The PDK used here is IHP SG13G2 with a modified .lib file: the timing, capacitance and power values were changed, while the .lef, .gds and wire RC files are unchanged. All results below are for the modified .lib, and differ from what the original PDK gives.

<file path="src/rtl/cdc_a2s_rx_ctrl_if.sv">
// Bundle for the async-to-sync receive controller: CDC request/ack/data on one side,
// the valid/ready output stream and status on the other.
interface cdc_a2s_rx_ctrl_if #(
   parameter int DW    = 64,
   parameter int DEPTH = 4,
   parameter int CW    = 16
);
   localparam int LW = $clog2(DEPTH) + 1;

   logic          Si;
   logic          So;
   logic [DW-1:0] Din;
   logic          En;
   logic [DW-1:0] Dout;
   logic          DoutV;
   logic          DoutR;
   logic [LW-1:0] Level;
   logic [CW-1:0] RxCount;

   modport slave (
      input  Si, Din, En, DoutR,
      output So, Dout, DoutV, Level, RxCount
   );

   modport master (
      output Si, Din, En, DoutR,
      input  So, Dout, DoutV, Level, RxCount
   );
endinterface

</file>
<file path="src/rtl/cdc_a2s_rx_ctrl.sv">
// Synchronous-side receiver for the async-to-sync CDC channel: synchronizes Si, runs the
// four-phase Si/So handshake and buffers captured words in a show-ahead FIFO.
//
// state | meaning
// IDLE  | So=0, waiting for synchronized Si with En and FIFO space
// ACK   | So=1, word captured, waiting for synchronized Si to fall
module cdc_a2s_rx_ctrl #(
   parameter int DW          = 64,
   parameter int DEPTH       = 4,
   parameter int SYNC_STAGES = 2,
   parameter int CW          = 16
) (
   input logic              CLK,
   input logic              RESET,
   cdc_a2s_rx_ctrl_if.slave bus
);
   localparam int AW = $clog2(DEPTH);

   typedef enum logic {IDLE = 1'b0, ACK = 1'b1} state_t;

   state_t                 state_q, state_d;
   logic [SYNC_STAGES-1:0] sync_q;
   logic                   si_s;
   logic [AW:0]            wr_ptr, rd_ptr;
   logic [DW-1:0]          mem [DEPTH];
   logic [DW-1:0]          hold_q;
   logic [CW-1:0]          count_q;
   logic                   full, empty, push, pop;

   assign si_s  = sync_q[SYNC_STAGES-1];
   assign empty = (wr_ptr == rd_ptr);
   assign full  = (wr_ptr[AW] != rd_ptr[AW]) && (wr_ptr[AW-1:0] == rd_ptr[AW-1:0]);
   assign pop   = !empty && bus.DoutR;

   always_ff @(posedge CLK or posedge RESET) begin
      if (RESET) begin
         sync_q  <= '0;
         state_q <= IDLE;
      end else begin
         sync_q  <= {sync_q[SYNC_STAGES-2:0], bus.Si};
         state_q <= state_d;
      end
   end

   // Full is judged on the current occupancy only; a pop this edge frees space for the next.
   always_comb begin
      state_d = state_q;
      push    = 1'b0;
      case (state_q)
         IDLE: begin
            if (si_s && bus.En && !full) begin
               push    = 1'b1;
               state_d = ACK;
            end
         end
         ACK: begin
            if (!si_s) state_d = IDLE;
         end
         default: state_d = IDLE;
      endcase
   end

   always_ff @(posedge CLK or posedge RESET) begin
      if (RESET) begin
         wr_ptr  <= '0;
         rd_ptr  <= '0;
         count_q <= '0;
         hold_q  <= '0;
      end else begin
         if (push) begin
            wr_ptr  <= wr_ptr + 1'b1;
            count_q <= count_q + 1'b1;
         end
         if (pop) begin
            rd_ptr <= rd_ptr + 1'b1;
            hold_q <= mem[rd_ptr[AW-1:0]];
         end
      end
   end

   always_ff @(posedge CLK) begin
      if (push) mem[wr_ptr[AW-1:0]] <= bus.Din;
   end

   // When empty, Dout shows the last word popped (zero after reset).
   assign bus.So      = (state_q == ACK);
   assign bus.DoutV   = !empty;
   assign bus.Dout    = empty ? hold_q : mem[rd_ptr[AW-1:0]];
   assign bus.Level   = wr_ptr - rd_ptr;
   assign bus.RxCount = count_q;
endmodule
</file>
<file path="src/flat_wrapper.sv">
// flat-port wrapper written by rule: the top's interface ports become plain ports
module cdc_a2s_rx_ctrl_flat 
#(
   parameter int DW          = 64,
   parameter int DEPTH       = 4,
   parameter int SYNC_STAGES = 2,
   parameter int CW          = 16
)
  (CLK, RESET, bus_Si, bus_Din, bus_En, bus_DoutR, bus_So, bus_Dout, bus_DoutV, bus_Level, bus_RxCount);
  cdc_a2s_rx_ctrl_if #(.DW(DW), .DEPTH(DEPTH), .CW(CW)) bus_i ();
  input logic CLK;
  input logic RESET;
  input wire logic [$bits(bus_i.Si)-1:0] bus_Si;
  input wire logic [$bits(bus_i.Din)-1:0] bus_Din;
  input wire logic [$bits(bus_i.En)-1:0] bus_En;
  input wire logic [$bits(bus_i.DoutR)-1:0] bus_DoutR;
  output wire logic [$bits(bus_i.So)-1:0] bus_So;
  output wire logic [$bits(bus_i.Dout)-1:0] bus_Dout;
  output wire logic [$bits(bus_i.DoutV)-1:0] bus_DoutV;
  output wire logic [$bits(bus_i.Level)-1:0] bus_Level;
  output wire logic [$bits(bus_i.RxCount)-1:0] bus_RxCount;
  assign bus_i.Si = bus_Si;
  assign bus_i.Din = bus_Din;
  assign bus_i.En = bus_En;
  assign bus_i.DoutR = bus_DoutR;
  assign bus_So = bus_i.So;
  assign bus_Dout = bus_i.Dout;
  assign bus_DoutV = bus_i.DoutV;
  assign bus_Level = bus_i.Level;
  assign bus_RxCount = bus_i.RxCount;
  cdc_a2s_rx_ctrl #(.DW(DW), .DEPTH(DEPTH), .SYNC_STAGES(SYNC_STAGES), .CW(CW)) u_core (.CLK(CLK), .RESET(RESET), .bus(bus_i));
endmodule
</file>
<file path="config.mk">
export PLATFORM = ihp-sg13g2
export DESIGN_NAME = cdc_a2s_rx_ctrl_flat
export DESIGN_NICKNAME = d
export VERILOG_FILES = /design/src/rtl/cdc_a2s_rx_ctrl_if.sv /design/src/rtl/cdc_a2s_rx_ctrl.sv /design/src/flat_wrapper.sv
export SDC_FILE = /design/constraint.sdc
export NUM_CORES = 1
export LEC_CHECK = 0
export BUFFER_PORTS_ARGS = -buffer_cell sg13g2_buf_1
export CORE_ASPECT_RATIO = 1.2
export CORE_MARGIN = 25
export CORE_UTILIZATION = 50
export DETAILED_ROUTE_END_ITERATION = 8
export GPL_TIMING_DRIVEN = 0
export LIB_FILES = /design/modified/sg13g2_stdcell_typ_1p20V_25C.lib
export PLACE_DENSITY = 0.74
export SLEW_MARGIN = 20
export SYNTH_ARGS = -nofsm -noshare
export SYNTH_HDL_FRONTEND = slang
export SYNTH_SLANG_ARGS = --single-unit
export TNS_END_PERCENT = 20
</file>
<file path="constraint.sdc">
create_clock -name CLK -period 2.05 [get_ports CLK]
set_input_delay 0.205 -clock CLK [delete_from_list [all_inputs] [get_ports CLK]]
set_output_delay 0.205 -clock CLK [all_outputs]
set_load 0.02 [all_outputs]
</file>
<file path="ihp-sg13g2_excerpts/config.mk">
# From ihp-sg13g2/config.mk (excerpt)
# The design's config.mk overrides what is set with ?=.
export DONT_USE_CELLS += \
sg13g2_lgcp_1 \
sg13g2_sighold \
sg13g2_slgcp_1 \
sg13g2_dfrbp_2
export IO_PLACER_V ?= Metal2
export IO_PLACER_H ?= Metal3
export CORE_MARGIN ?= 17.5
export PLACE_DENSITY ?= 0.65
export MIN_ROUTING_LAYER    ?= Metal2
export MAX_ROUTING_LAYER    ?= Metal5
</file>
<file path="ihp-sg13g2_excerpts/tech.lef">
# From ihp-sg13g2/lef/sg13g2_tech.lef (excerpt)
LAYER Metal2
  TYPE ROUTING ;
  DIRECTION VERTICAL ;
  PITCH 0.48 ;
  WIDTH 0.20 ;
END Metal2
LAYER Metal3
  TYPE ROUTING ;
  DIRECTION HORIZONTAL ;
  PITCH 0.42 ;
  WIDTH 0.20 ;
END Metal3
LAYER Metal4
  TYPE ROUTING ;
  DIRECTION VERTICAL ;
  PITCH 0.48 ;
  WIDTH 0.20 ;
END Metal4
LAYER Metal5
  TYPE ROUTING ;
  DIRECTION HORIZONTAL ;
  PITCH 0.42 ;
  WIDTH 0.20 ;
END Metal5
# From ihp-sg13g2/lef/sg13g2_stdcell.lef (excerpt)
SITE CoreSite
  CLASS CORE ;
  SIZE 0.48 BY 3.78 ;
END CoreSite
</file>
<file path="ihp-sg13g2_excerpts/setRC.tcl">
# From ihp-sg13g2/setRC.tcl (excerpt)
# kohm/um and pF/um, for estimates until the routed wires are extracted.
set_layer_rc -layer Metal2 -resistance 2.53519E-03 -capacitance 1.69121E-04
set_layer_rc -layer Metal3 -resistance 1.54329E-03 -capacitance 1.82832E-04
set_layer_rc -layer Metal4 -resistance 6.31424E-04 -capacitance 1.66454E-04
set_layer_rc -layer Metal5 -resistance 6.84051E-04 -capacitance 8.57431E-05
set_wire_rc -signal -resistance 2.07259E-03 -capacitance 1.73072E-04
set_wire_rc -clock -resistance 2.48603E-03 -capacitance 1.44812E-04
</file>
<file path="ihp-sg13g2_excerpts/modified/cells.lib">
/* modified .lib (not the original values) */
/* Excerpt of the modified library that the flow read. It holds, for a selection of cell families,
   the type with the most total area after synthesis. It also covers part of the worst setup path
   after synthesis. Some of that path's arcs have their delay table, with only the index points near
   the path's slews and loads. Of an arc's conditions, only those that set its delay on the path are
   kept. Further tables are examples, with their first few index points only. Other cells,
   attributes and tables are omitted. */
/* /design/modified/sg13g2_stdcell_typ_1p20V_25C.lib (modified) */
library (sg13g2_stdcell_typ_1p20V_25C) {
  delay_model : table_lookup;
  capacitive_load_unit (1,pf);
  leakage_power_unit : "1pW";
  time_unit : "1ns";
  voltage_unit : "1V";
  input_threshold_pct_fall : 50;
  input_threshold_pct_rise : 50;
  nom_voltage : 1.2;
  output_threshold_pct_fall : 50;
  output_threshold_pct_rise : 50;
  slew_lower_threshold_pct_fall : 20;
  slew_lower_threshold_pct_rise : 20;
  slew_upper_threshold_pct_fall : 80;
  slew_upper_threshold_pct_rise : 80;
  power_lut_template (POWER_7x7ds1) {
    variable_1 : input_transition_time;
    variable_2 : total_output_net_capacitance;
  }
  lu_table_template (TIMING_DELAY_7x7ds1) {
    variable_1 : input_net_transition;
    variable_2 : total_output_net_capacitance;
  }
  power_lut_template (passive_POWER_7x1ds1) {
    variable_1 : input_transition_time;
  }
  cell (sg13g2_a21o_1) {
    area : 12.7008;
    cell_leakage_power : 186.789;
    pin (X) {
      direction : "output";
      function : "((A1*A2)+B1)";
      timing () {
        related_pin : "A1";
        timing_sense : positive_unate;
        timing_type : combinational;
        cell_rise (TIMING_DELAY_7x7ds1) {
          index_1 ("0.0186, 0.0966");
          index_2 ("0.001, 0.0234");
          values ( \
            "0.12923, 0.242336", \
            "0.186629, 0.299934" \
          );
        }
      }
    }
    pin (A1) {
      direction : "input";
      capacitance : 0.00277193;
    }
    pin (A2) {
      direction : "input";
      capacitance : 0.00286349;
    }
    pin (B1) {
      direction : "input";
      capacitance : 0.00268426;
    }
  }
  cell (sg13g2_and4_1) {
    area : 14.5152;
    cell_leakage_power : 188.367;
    pin (X) {
      direction : "output";
      function : "(A*B*C*D)";
      timing () {
        related_pin : "A";
        timing_sense : positive_unate;
        timing_type : combinational;
        cell_rise (TIMING_DELAY_7x7ds1) {
          index_1 ("0.0186, 0.0966");
          index_2 ("0.001, 0.0234");
          values ( \
            "0.158158, 0.273343", \
            "0.199965, 0.316104" \
          );
        }
      }
    }
    pin (A) {
      direction : "input";
      capacitance : 0.00168254;
    }
    pin (B) {
      direction : "input";
      capacitance : 0.00177201;
    }
    pin (C) {
      direction : "input";
      capacitance : 0.00176874;
    }
    pin (D) {
      direction : "input";
      capacitance : 0.0017744;
    }
  }
  cell (sg13g2_buf_2) {
    area : 9.072;
    pin (X) {
      direction : "output";
      function : "A";
      timing () {
        related_pin : "A";
        timing_sense : positive_unate;
        timing_type : combinational;
        cell_rise (TIMING_DELAY_7x7ds1) {
          index_1 ("0.0186, 0.0966, 0.174, 0.3294");
          index_2 ("0.001, 0.0468");
          values ( \
            "0.0784956, 0.176683", \
            "0.130912, 0.230612", \
            "0.164826, 0.266601", \
            "0.213909, 0.321604" \
          );
        }
      }
    }
    pin (A) {
      direction : "input";
      capacitance : 0.00264545;
    }
  }
  cell (sg13g2_buf_8) {
    area : 23.5872;
    cell_leakage_power : 768.886;
    pin (X) {
      direction : "output";
      function : "A";
      internal_power () {
        related_pin : "A";
        rise_power (POWER_7x7ds1) {
          index_1 ("0.0186, 0.0966");
          index_2 ("0.001, 0.1872");
          values ( \
            "0.0435491, 0.0485297", \
            "0.0426912, 0.0461376" \
          );
        }
      }
    }
    pin (A) {
      direction : "input";
      capacitance : 0.00865144;
    }
  }
  cell (sg13g2_dfrbpq_1) {
    area : 48.9888;
    cell_leakage_power : 781.089;
    pin (Q) {
      direction : "output";
      function : "IQ";
      timing () {
        related_pin : "CLK";
        timing_sense : non_unate;
        timing_type : rising_edge;
        cell_rise (TIMING_DELAY_7x7ds1) {
          index_1 ("0.0186, 0.0966");
          index_2 ("0.001, 0.0234");
          values ( \
            "0.153186, 0.217125", \
            "0.190005, 0.254508" \
          );
        }
      }
    }
    pin (CLK) {
      direction : "input";
      capacitance : 0.00218805;
      internal_power () {
        rise_power (passive_POWER_7x1ds1) {
          index_1 ("0.0186, 0.0966, 0.174");
          values ( \
            "0.0122619, 0.0118332, 0.0118625" \
          );
        }
      }
    }
    pin (D) {
      direction : "input";
      capacitance : 0.0011215;
    }
    pin (RESET_B) {
      direction : "input";
      capacitance : 0.00401846;
    }
    ff (IQ,IQN) {
      clear : "RESET_B'";
      clocked_on : "CLK";
      next_state : "D";
    }
  }
  cell (sg13g2_inv_1) {
    area : 5.4432;
    cell_leakage_power : 106.475;
    pin (Y) {
      direction : "output";
      function : "!(A)";
      timing () {
        related_pin : "A";
        timing_sense : negative_unate;
        timing_type : combinational;
        cell_rise (TIMING_DELAY_7x7ds1) {
          index_1 ("0.0186, 0.0966, 0.174");
          index_2 ("0.001, 0.0234");
          values ( \
            "0.0287906, 0.118856", \
            "0.0557668, 0.178331", \
            "0.069243, 0.225442" \
          );
        }
      }
    }
    pin (A) {
      direction : "input";
      capacitance : 0.00289612;
    }
  }
  cell (sg13g2_mux2_1) {
    area : 18.144;
    cell_leakage_power : 394.142;
    pin (X) {
      direction : "output";
      function : "(!S*A0)+(S*A1)";
      timing () {
        related_pin : "S";
        timing_sense : negative_unate;
        timing_type : combinational;
        when : "(A0 * !A1)";
        cell_fall (TIMING_DELAY_7x7ds1) {
          index_1 ("0.0966, 0.174");
          index_2 ("0.001, 0.0234");
          values ( \
            "0.153073, 0.211817", \
            "0.172007, 0.230646" \
          );
        }
      }
      internal_power () {
        related_pin : "S";
        rise_power (POWER_7x7ds1) {
          index_1 ("0.0186, 0.0966");
          index_2 ("0.001, 0.0234");
          values ( \
            "0.0147044, 0.0153209", \
            "0.0145564, 0.0151417" \
          );
        }
      }
    }
    pin (A0) {
      direction : "input";
      capacitance : 0.00191858;
    }
    pin (A1) {
      direction : "input";
      capacitance : 0.00199038;
    }
    pin (S) {
      direction : "input";
      capacitance : 0.00348471;
    }
  }
  cell (sg13g2_nand2_1) {
    area : 7.2576;
    pin (Y) {
      direction : "output";
      function : "!(A*B)";
      timing () {
        related_pin : "B";
        timing_sense : negative_unate;
        timing_type : combinational;
        cell_rise (TIMING_DELAY_7x7ds1) {
          index_1 ("0.0966, 0.174");
          index_2 ("0.001, 0.0234, 0.039");
          values ( \
            "0.0841009, 0.214892, 0.286601", \
            "0.10616, 0.270641, 0.350099" \
          );
        }
      }
    }
    pin (A) {
      direction : "input";
      capacitance : 0.00207787;
    }
    pin (B) {
      direction : "input";
      capacitance : 0.00214425;
    }
  }
  cell (sg13g2_nand3_1) {
    area : 9.072;
    cell_leakage_power : 128.162;
    pin (Y) {
      direction : "output";
      function : "!(A*B*C)";
    }
    pin (A) {
      direction : "input";
      capacitance : 0.00207343;
    }
    pin (B) {
      direction : "input";
      capacitance : 0.00216683;
    }
    pin (C) {
      direction : "input";
      capacitance : 0.002145;
    }
  }
  cell (sg13g2_nor2_1) {
    area : 7.2576;
    pin (Y) {
      direction : "output";
      function : "!(A+B)";
      timing () {
        related_pin : "A";
        timing_sense : negative_unate;
        timing_type : combinational;
        cell_fall (TIMING_DELAY_7x7ds1) {
          index_1 ("0.3294, 0.6408");
          index_2 ("0.001, 0.0234, 0.039");
          values ( \
            "0.124835, 0.305352, 0.384945", \
            "0.164053, 0.41844, 0.526707" \
          );
        }
      }
    }
    pin (A) {
      direction : "input";
      capacitance : 0.00246295;
    }
    pin (B) {
      direction : "input";
      capacitance : 0.00236444;
    }
  }
  cell (sg13g2_nor3_2) {
    area : 16.3296;
    cell_leakage_power : 222.852;
    pin (Y) {
      direction : "output";
      function : "!(A+B+C)";
    }
    pin (A) {
      direction : "input";
      capacitance : 0.00466535;
    }
    pin (B) {
      direction : "input";
      capacitance : 0.00465896;
    }
    pin (C) {
      direction : "input";
      capacitance : 0.0045132;
    }
  }
  cell (sg13g2_or4_1) {
    area : 14.5152;
    cell_leakage_power : 135.279;
    pin (X) {
      direction : "output";
      function : "(A+B+C+D)";
      timing () {
        related_pin : "A";
        timing_sense : positive_unate;
        timing_type : combinational;
        cell_rise (TIMING_DELAY_7x7ds1) {
          index_1 ("0.0186, 0.0966, 0.174");
          index_2 ("0.001, 0.0234");
          values ( \
            "0.090517, 0.183836", \
            "0.148244, 0.241358", \
            "0.188135, 0.282903" \
          );
        }
      }
    }
    pin (A) {
      direction : "input";
      capacitance : 0.00207028;
    }
    pin (B) {
      direction : "input";
      capacitance : 0.00199772;
    }
    pin (C) {
      direction : "input";
      capacitance : 0.00197151;
    }
    pin (D) {
      direction : "input";
      capacitance : 0.00190583;
    }
  }
  cell (sg13g2_tiehi) {
    area : 7.2576;
    cell_leakage_power : 86.5185;
    pin (L_HI) {
      direction : "output";
      function : "1";
    }
  }
  cell (sg13g2_xnor2_1) {
    area : 14.5152;
    cell_leakage_power : 292.15;
    pin (Y) {
      direction : "output";
      function : "!(A^B)";
    }
    pin (A) {
      direction : "input";
      capacitance : 0.00505961;
    }
    pin (B) {
      direction : "input";
      capacitance : 0.00457948;
    }
  }
  cell (sg13g2_xor2_1) {
    area : 14.5152;
    pin (X) {
      direction : "output";
      function : "(A^B)";
      timing () {
        related_pin : "A";
        timing_sense : positive_unate;
        timing_type : combinational;
        when : "!B";
        cell_rise (TIMING_DELAY_7x7ds1) {
          index_1 ("0.0186, 0.0966");
          index_2 ("0.0234, 0.039");
          values ( \
            "0.292009, 0.420449", \
            "0.343397, 0.472156" \
          );
        }
      }
    }
    pin (A) {
      direction : "input";
      capacitance : 0.00517074;
    }
    pin (B) {
      direction : "input";
      capacitance : 0.00462205;
    }
  }
}
</file>
The following results are with the modified .lib, not the original.
After elaboration in Yosys (flattened, before gate mapping)
Memory sizes are Yosys's and may differ from the RTL's.
Cells that the tools add are included.
{"block": "op_classes", "addsub": 4, "n_eq_ne": 3, "muxes": 7, "n_bitwise": 1, "n_reduce_logical": 6}
{"cell": "64-bit two-way mux", "n": 1}
{"cell": "16-bit by 1-bit adder with 16-bit output (second input constant)", "n": 1}
{"cell": "3-bit by 1-bit adder with 3-bit output (second input constant)", "n": 2}
{"cell": "1-bit two-way mux", "n": 5}
{"cell": "1-bit logical AND", "n": 4}
{"cell": "3-bit equality test", "n": 1}
{"cell": "3-bit subtractor", "n": 1}
{"cell": "2-bit equality test", "n": 1}
{"cell": "1-bit zero test", "n": 2}
{"cell": "1-bit one-hot mux with 2 select lines", "n": 1}
{"cell": "1-bit != test", "n": 1}
{"cell": "1-bit NOT", "n": 1}
{"block": "word_totals", "reg_bits": 89, "ram_bits": 256, "in_bits": 69, "output_inout_bits": 85, "word_cells": 28, "n_memories": 1}
{"memory": "u_core.mem", "depth": 4, "width": 64, "read_ports": 1, "rd_ports_with_merged_regs": 0, "wr": 1, "line_no": "cdc_a2s_rx_ctrl.sv:25", "rtl": "logic [DW-1:0] mem [DEPTH];"}

Longest topological paths before layout
{"block": "logic_depth", "word_depth": 8, "mapped_depth": 9, "mapped_depth_nobuf": 5}

Worst setup path after synthesis
No wires, ideal clock.
{"block": "synth_timing", "path_kind": "flip-flop to output port", "start": "reg u_core.wr_ptr[0]", "end": "out bus_Dout[10]", "arrival_ns": 1.567, "required_ns": 1.845, "slack_ns": 0.278, "stages_incl_launch_ff": 9, "path_buffers": 4, "cell_sequence": "dfrbpq_1 -> buf_8 -> xor2_1 -> nor2_1 -> nand2_1 -> buf_2 -> buf_2 -> buf_2 -> mux2_1"}
{"block": "synth_between", "elab_chain_cells": 2}
{"item": "from (decl)", "line_no": "cdc_a2s_rx_ctrl.sv:24", "rtl": "logic [AW:0] wr_ptr, rd_ptr;"}
{"item": "from (signal assigned)", "line_no": "cdc_a2s_rx_ctrl.sv:71", "rtl": "wr_ptr <= wr_ptr + 1'b1;"}
{"item": "3-bit equality test", "line_no": "cdc_a2s_rx_ctrl.sv:31", "rtl": "assign empty = (wr_ptr == rd_ptr);"}
{"item": "64-bit two-way mux", "line_no": "cdc_a2s_rx_ctrl.sv:88", "rtl": "assign bus.Dout = empty ? hold_q : mem[rd_ptr[AW-1:0]];"}
{"item": "to (decl)", "line_no": "flat_wrapper.sv:18", "rtl": "output wire logic [$bits(bus_i.Dout)-1:0] bus_Dout;"}
Every way passes these cells.

Final worst setup path
{"block": "layout_timing", "start": "reg u_core.wr_ptr[0]", "end": "out bus_Dout[32]"}
The elaborated chain is that of the path after synthesis.

The excerpt's cells in the synthesized netlist
{"lib_cell": "dfrbpq_1", "n": 345, "total_area_um2": 16901.1}
{"lib_cell": "mux2_1", "n": 384, "total_area_um2": 6967.3}
{"lib_cell": "buf_8", "n": 20, "total_area_um2": 471.7}
{"lib_cell": "xnor2_1", "n": 21, "total_area_um2": 304.8}
{"lib_cell": "buf_2", "n": 24, "total_area_um2": 217.7}
{"lib_cell": "xor2_1", "n": 6, "total_area_um2": 87.1}
{"lib_cell": "nand3_1", "n": 8, "total_area_um2": 72.6}
{"lib_cell": "nand2_1", "n": 9, "total_area_um2": 65.3}
{"lib_cell": "and4_1", "n": 3, "total_area_um2": 43.5}
{"lib_cell": "nor3_2", "n": 2, "total_area_um2": 32.7}
{"lib_cell": "nor2_1", "n": 2, "total_area_um2": 14.5}
{"lib_cell": "or4_1", "n": 1, "total_area_um2": 14.5}
{"lib_cell": "a21o_1", "n": 1, "total_area_um2": 12.7}
{"lib_cell": "tiehi", "n": 1, "total_area_um2": 7.3}
{"lib_cell": "inv_1", "n": 1, "total_area_um2": 5.4}
{"lib_cell": "types not in the excerpt (12)", "n": 99, "total_area_um2": 2770.6}
{"lib_cell": "total", "n": 927, "total_area_um2": 27988.9}

Cell delays on the worst setup path before layout
No wires, ideal clock.
{"block": "synth_path_start", "path_kind": "flip-flop to output port", "launch_clock_arrival_ns": 0.0000}
{"lib_cell": "dfrbpq_1", "pins": "CLK->Q", "edges": "rise->rise", "input_transition_ns": 0.0000, "load_pF": 0.0088, "arc_delay_ns": 0.1666}
{"lib_cell": "buf_8", "pins": "A->X", "edges": "rise->rise", "input_transition_ns": 0.0461, "load_pF": 0.0222, "arc_delay_ns": 0.1086}
{"lib_cell": "xor2_1", "pins": "A->X", "edges": "rise->rise", "input_transition_ns": 0.0362, "load_pF": 0.0271, "arc_delay_ns": 0.3341}
{"lib_cell": "nor2_1", "pins": "A->Y", "edges": "rise->fall", "input_transition_ns": 0.3535, "load_pF": 0.0021, "arc_delay_ns": 0.1367}
{"lib_cell": "nand2_1", "pins": "B->Y", "edges": "fall->rise", "input_transition_ns": 0.0998, "load_pF": 0.0027, "arc_delay_ns": 0.0950}
{"lib_cell": "buf_2", "pins": "A->X", "edges": "rise->rise", "input_transition_ns": 0.0688, "load_pF": 0.0138, "arc_delay_ns": 0.1399}
{"lib_cell": "buf_2", "pins": "A->X", "edges": "rise->rise", "input_transition_ns": 0.0582, "load_pF": 0.0310, "arc_delay_ns": 0.1700}
{"lib_cell": "buf_2", "pins": "A->X", "edges": "rise->rise", "input_transition_ns": 0.1038, "load_pF": 0.0352, "arc_delay_ns": 0.2086}
{"lib_cell": "mux2_1", "pins": "S->X", "edges": "rise->fall", "input_transition_ns": 0.1160, "load_pF": 0.0200, "arc_delay_ns": 0.2076}
{"block": "synth_capture", "arrival_ns": 1.5670, "required_ns": 1.8450, "slack_ns": 0.2780}

The following results are with the modified .lib, not the original.
==> results.cfg <==
[power]
power.leakage_nw = 2171
power_density_nw_per_um2 = 1058
irDropWorstVdd_uv = 9499
switching_share = 0.1879
p_seq_frac = 0.401
p_sw_w = 0.007456
finalPower_w = 0.03968
p_clk_frac = 0.155
internal_power_w = 0.03222
combPwrFrac = 0.444

[detailed_routing]
dr.pass1.iters = 4
drc_errors = 0
drtAntennaViolNets = 0
vias = 9114
routed_wl_um = 53890
initialDrtViolationCount = 320
vias_per_cell = 5.872
routedWlPerCell_um = 34.72

[placement]
placed_area_um2 = 31470
hpwl_um = 39470
io_buffers = 153
finalWeightedCongestion = 0.4878
dpl_worst_slack_ps = -992.3
placed_cells = 1406

[cts]
cts-buffers-inserted = 53
cts_buffer_depth = 3
clk_pin_slew_ps = 40
cts_max_level = 3
cts_sinks = 345
root_buffer = buf_8
clkLatencyLatePin_ps = 490
cts_tree = built

[finish]
drive_above_1_share = 0.1682
diodes = 0
area_growth_pct = 34.03
num-fill-cells = 2238
final_area_um2 = 37510
fin_util = 0.6772
nNetsFinal = 1617
final_cells = 1552

[status]
status = complete, but fails checks
violations = negative setup slack

[synthesis]
yosys.area_share.simple = 0.01400
synth_top_area_share = 0.6039
synth_area_leaders = dfrbpq_1 60%, mux2_1 25%, mux4_1 8.7%, buf_8 1.7%, xnor2_1 1.1%
yosysMostFrequentCell = mux2_1
synth_seq_cells = 345
synth_common_cells = 384 x mux2_1, 345 x dfrbpq_1, 64 x mux4_1, 24 x buf_2, 21 x xnor2_1
yosysTopAreaCell = dfrbpq_1
synthXorXnorAreaFrac = 0.01400
syn_area_um2 = 27990
synth_comb_area_leader = multiplexers
synthMuxAreaShare = 0.3361
synth_cell_types = 27
synth_compound_area_frac = 0.0007779
avgSynthCellArea_um2 = 30.19
ys_seq_area_frac = 0.6039
ys_warn_count = 1
synth_cells = 927
synth_ff_type = dfrbpq_1

[setup_path]
reg2reg_depth = 11
cp-end-kind = output pin
worstReg2RegStart = u_core.wr_ptr[0]
cp-start-kind = register
cp_max_fo = 8
crit_end = bus_Dout[32]
reg2reg_slack_ps = -30
cp-startpoint = u_core.wr_ptr[0]
r2r_end = u_core.mem[1][34]
critPathArrivalTime_ps = 2070
critPathRequiredTime_ps = 1850
path_class = register to output pin

[global_route]
grtUsagemetal3 = 0.1321
antenna_found_initial = 0
grt_pass1_vias = 10230
busiest_layer = Metal2
grtUsageTotal = 0.08579
use_metal4 = 0.0004222
grt_max_degree = 9
overflow = 0
grt.metal2_usage = 0.2195
grt_pass1_wl_um = 79750

[sta]
slew_viol_final = 0
max-slew-margin-rel = 0.8388
fmax_ghz = 0.4399
finalCriticalPeriod_ps = 2273
tightest_slew_ps = 404.2
clock_skew_ps = 13.79
final-setup-viol-count = 83
grt_setup_unrepaired = true
drv_fanout = 0
finalCritPeriodShare = 1.109
final_hold_viol_count = 0
timing.final.ws_setup_ps = -223.0

[worst_hold_path]
whs_path_depth = 3
hp-start = bus_DoutR
hp-class = input pin to register

[die]
die_area_um2 = 82230
die_y_um = 309.2
ioPinCount = 154
start_util = 0.5052
well_tap_count = 0
coreArea_um2 = 55400
dieWidth_um = 266.0
core.rowCount = 68

[flow_run]
maxCapViolCount = 0
-- cells by family (layout without fill, tap and decap cells) --
logic type | Yosys count | count (layout)
buffers and inverters | 65 | 435
AND/OR/NAND/NOR | 39 | 39
AO/OA/AOI/OAI | 2 | 2
multiplexers | 448 | 448
XOR/XNOR | 27 | 27
other | 1 | 256
flip-flops | 345 | 345
-- state kept, by name (all words and copies together) (netlist names) --
name and cells:
u_core.rd_ptr 3, u_core.hold_q 64, u_core.bus.RxCount 16, u_core.mem 256, u_core.sync_q 2, u_core.wr_ptr 3
u_core.bus.So 1
-- layout by cell type, fill, tap and decap left out, types with 3 or more instances in the layout --
cell	synthesis	routed
and4_1	3	3
buf_1	16	132
buf_16	0	65
buf_2	24	24
buf_4	4	18
buf_8	20	129
dfrbpq_1	345	341
dfrbpq_2	0	4
dlygate4sd3_1	0	65
mux2_1	384	369
mux2_2	0	15
mux4_1	64	64
nand2_1	9	9
nand3_1	8	8
nand3b_1	3	3
nand4_1	4	4
tiehi	1	256
xnor2_1	21	21
xor2_1	6	6
-- critical path, cell delays in order, from the launching register on --
cell,delay (ps)
dfrbpq_2,200
xor2_1,160
nor2_1,110
nand2_1,130
buf_2,190
buf_8,140
buf_16,130
buf_16,120
buf_16,110
mux2_1,150
buf_8,130
-- area by class of cell --
type | instances | area (um2) | share of cell area
Multi-Input combinational cell | 516 | 10240 | 0.2729
Tie cell | 256 | 1858 | 0.04953
Clock inverter | 1 | 10.89 | 0.0002902
Buffer | 59 | 1078 | 0.02873
Timing Repair Buffer | 316 | 5015 | 0.1337
Inverter | 1 | 7.258 | 0.0001935
Sequential cell | 345 | 16910 | 0.4507
Clock buffer | 58 | 2397 | 0.06389
-- routing by layer --
metal / up-vias / wire, um
Metal5: - / 0
Metal4: 0 / 501
Metal3: 66 / 22740
Metal2: 4253 / 30640
Metal1: 4795 / -
-- power by group through the flow --
stage	clock [W]	sequential (W)	combinational, W
2_1_floorplan	0	0.0156	0.00993
3_3_place_gp	0	0.0159	0.0124
3_5_place_dp	0	0.0160	0.0128
4_1_cts	0.00621	0.0159	0.0168
5_1_grt	0.00645	0.0162	0.0184
6_report	0.00616	0.0159	0.0176
-- what timing repair did --
action / CTS / global route
endpoints found under the hold margin: 257 / 0
resized for setup: 279 / 63
cloned: 0 / 0
setup buffers: 21 / 11
hold buffers: 65 / 0
pin swaps: 7 / 7
endpoints found under the setup margin: 362 / 319
-- metrics by stage --
stage | TNS [ps] | hold WS [ps]
final | -11720 | 96.77
after global routing | -33210 | 63.69
after CTS | -10370 | 5.876
after detailed placement | -207870 | 183.9
after global placement | -9207 | 184.3
after floorplan | 0 | 178.8
-- worst min path at each step --
stage	to	slack (ps)
after floorplan	u_core.sync_q[1]	180
after global placement	u_core.sync_q[1]	180
after detailed placement	u_core.sync_q[1]	180
after CTS	u_core.rd_ptr[1]	6
after global routing	u_core.rd_ptr[1]	60
final	u_core.rd_ptr[2]	100
Power figures use the tool's default switching activity.
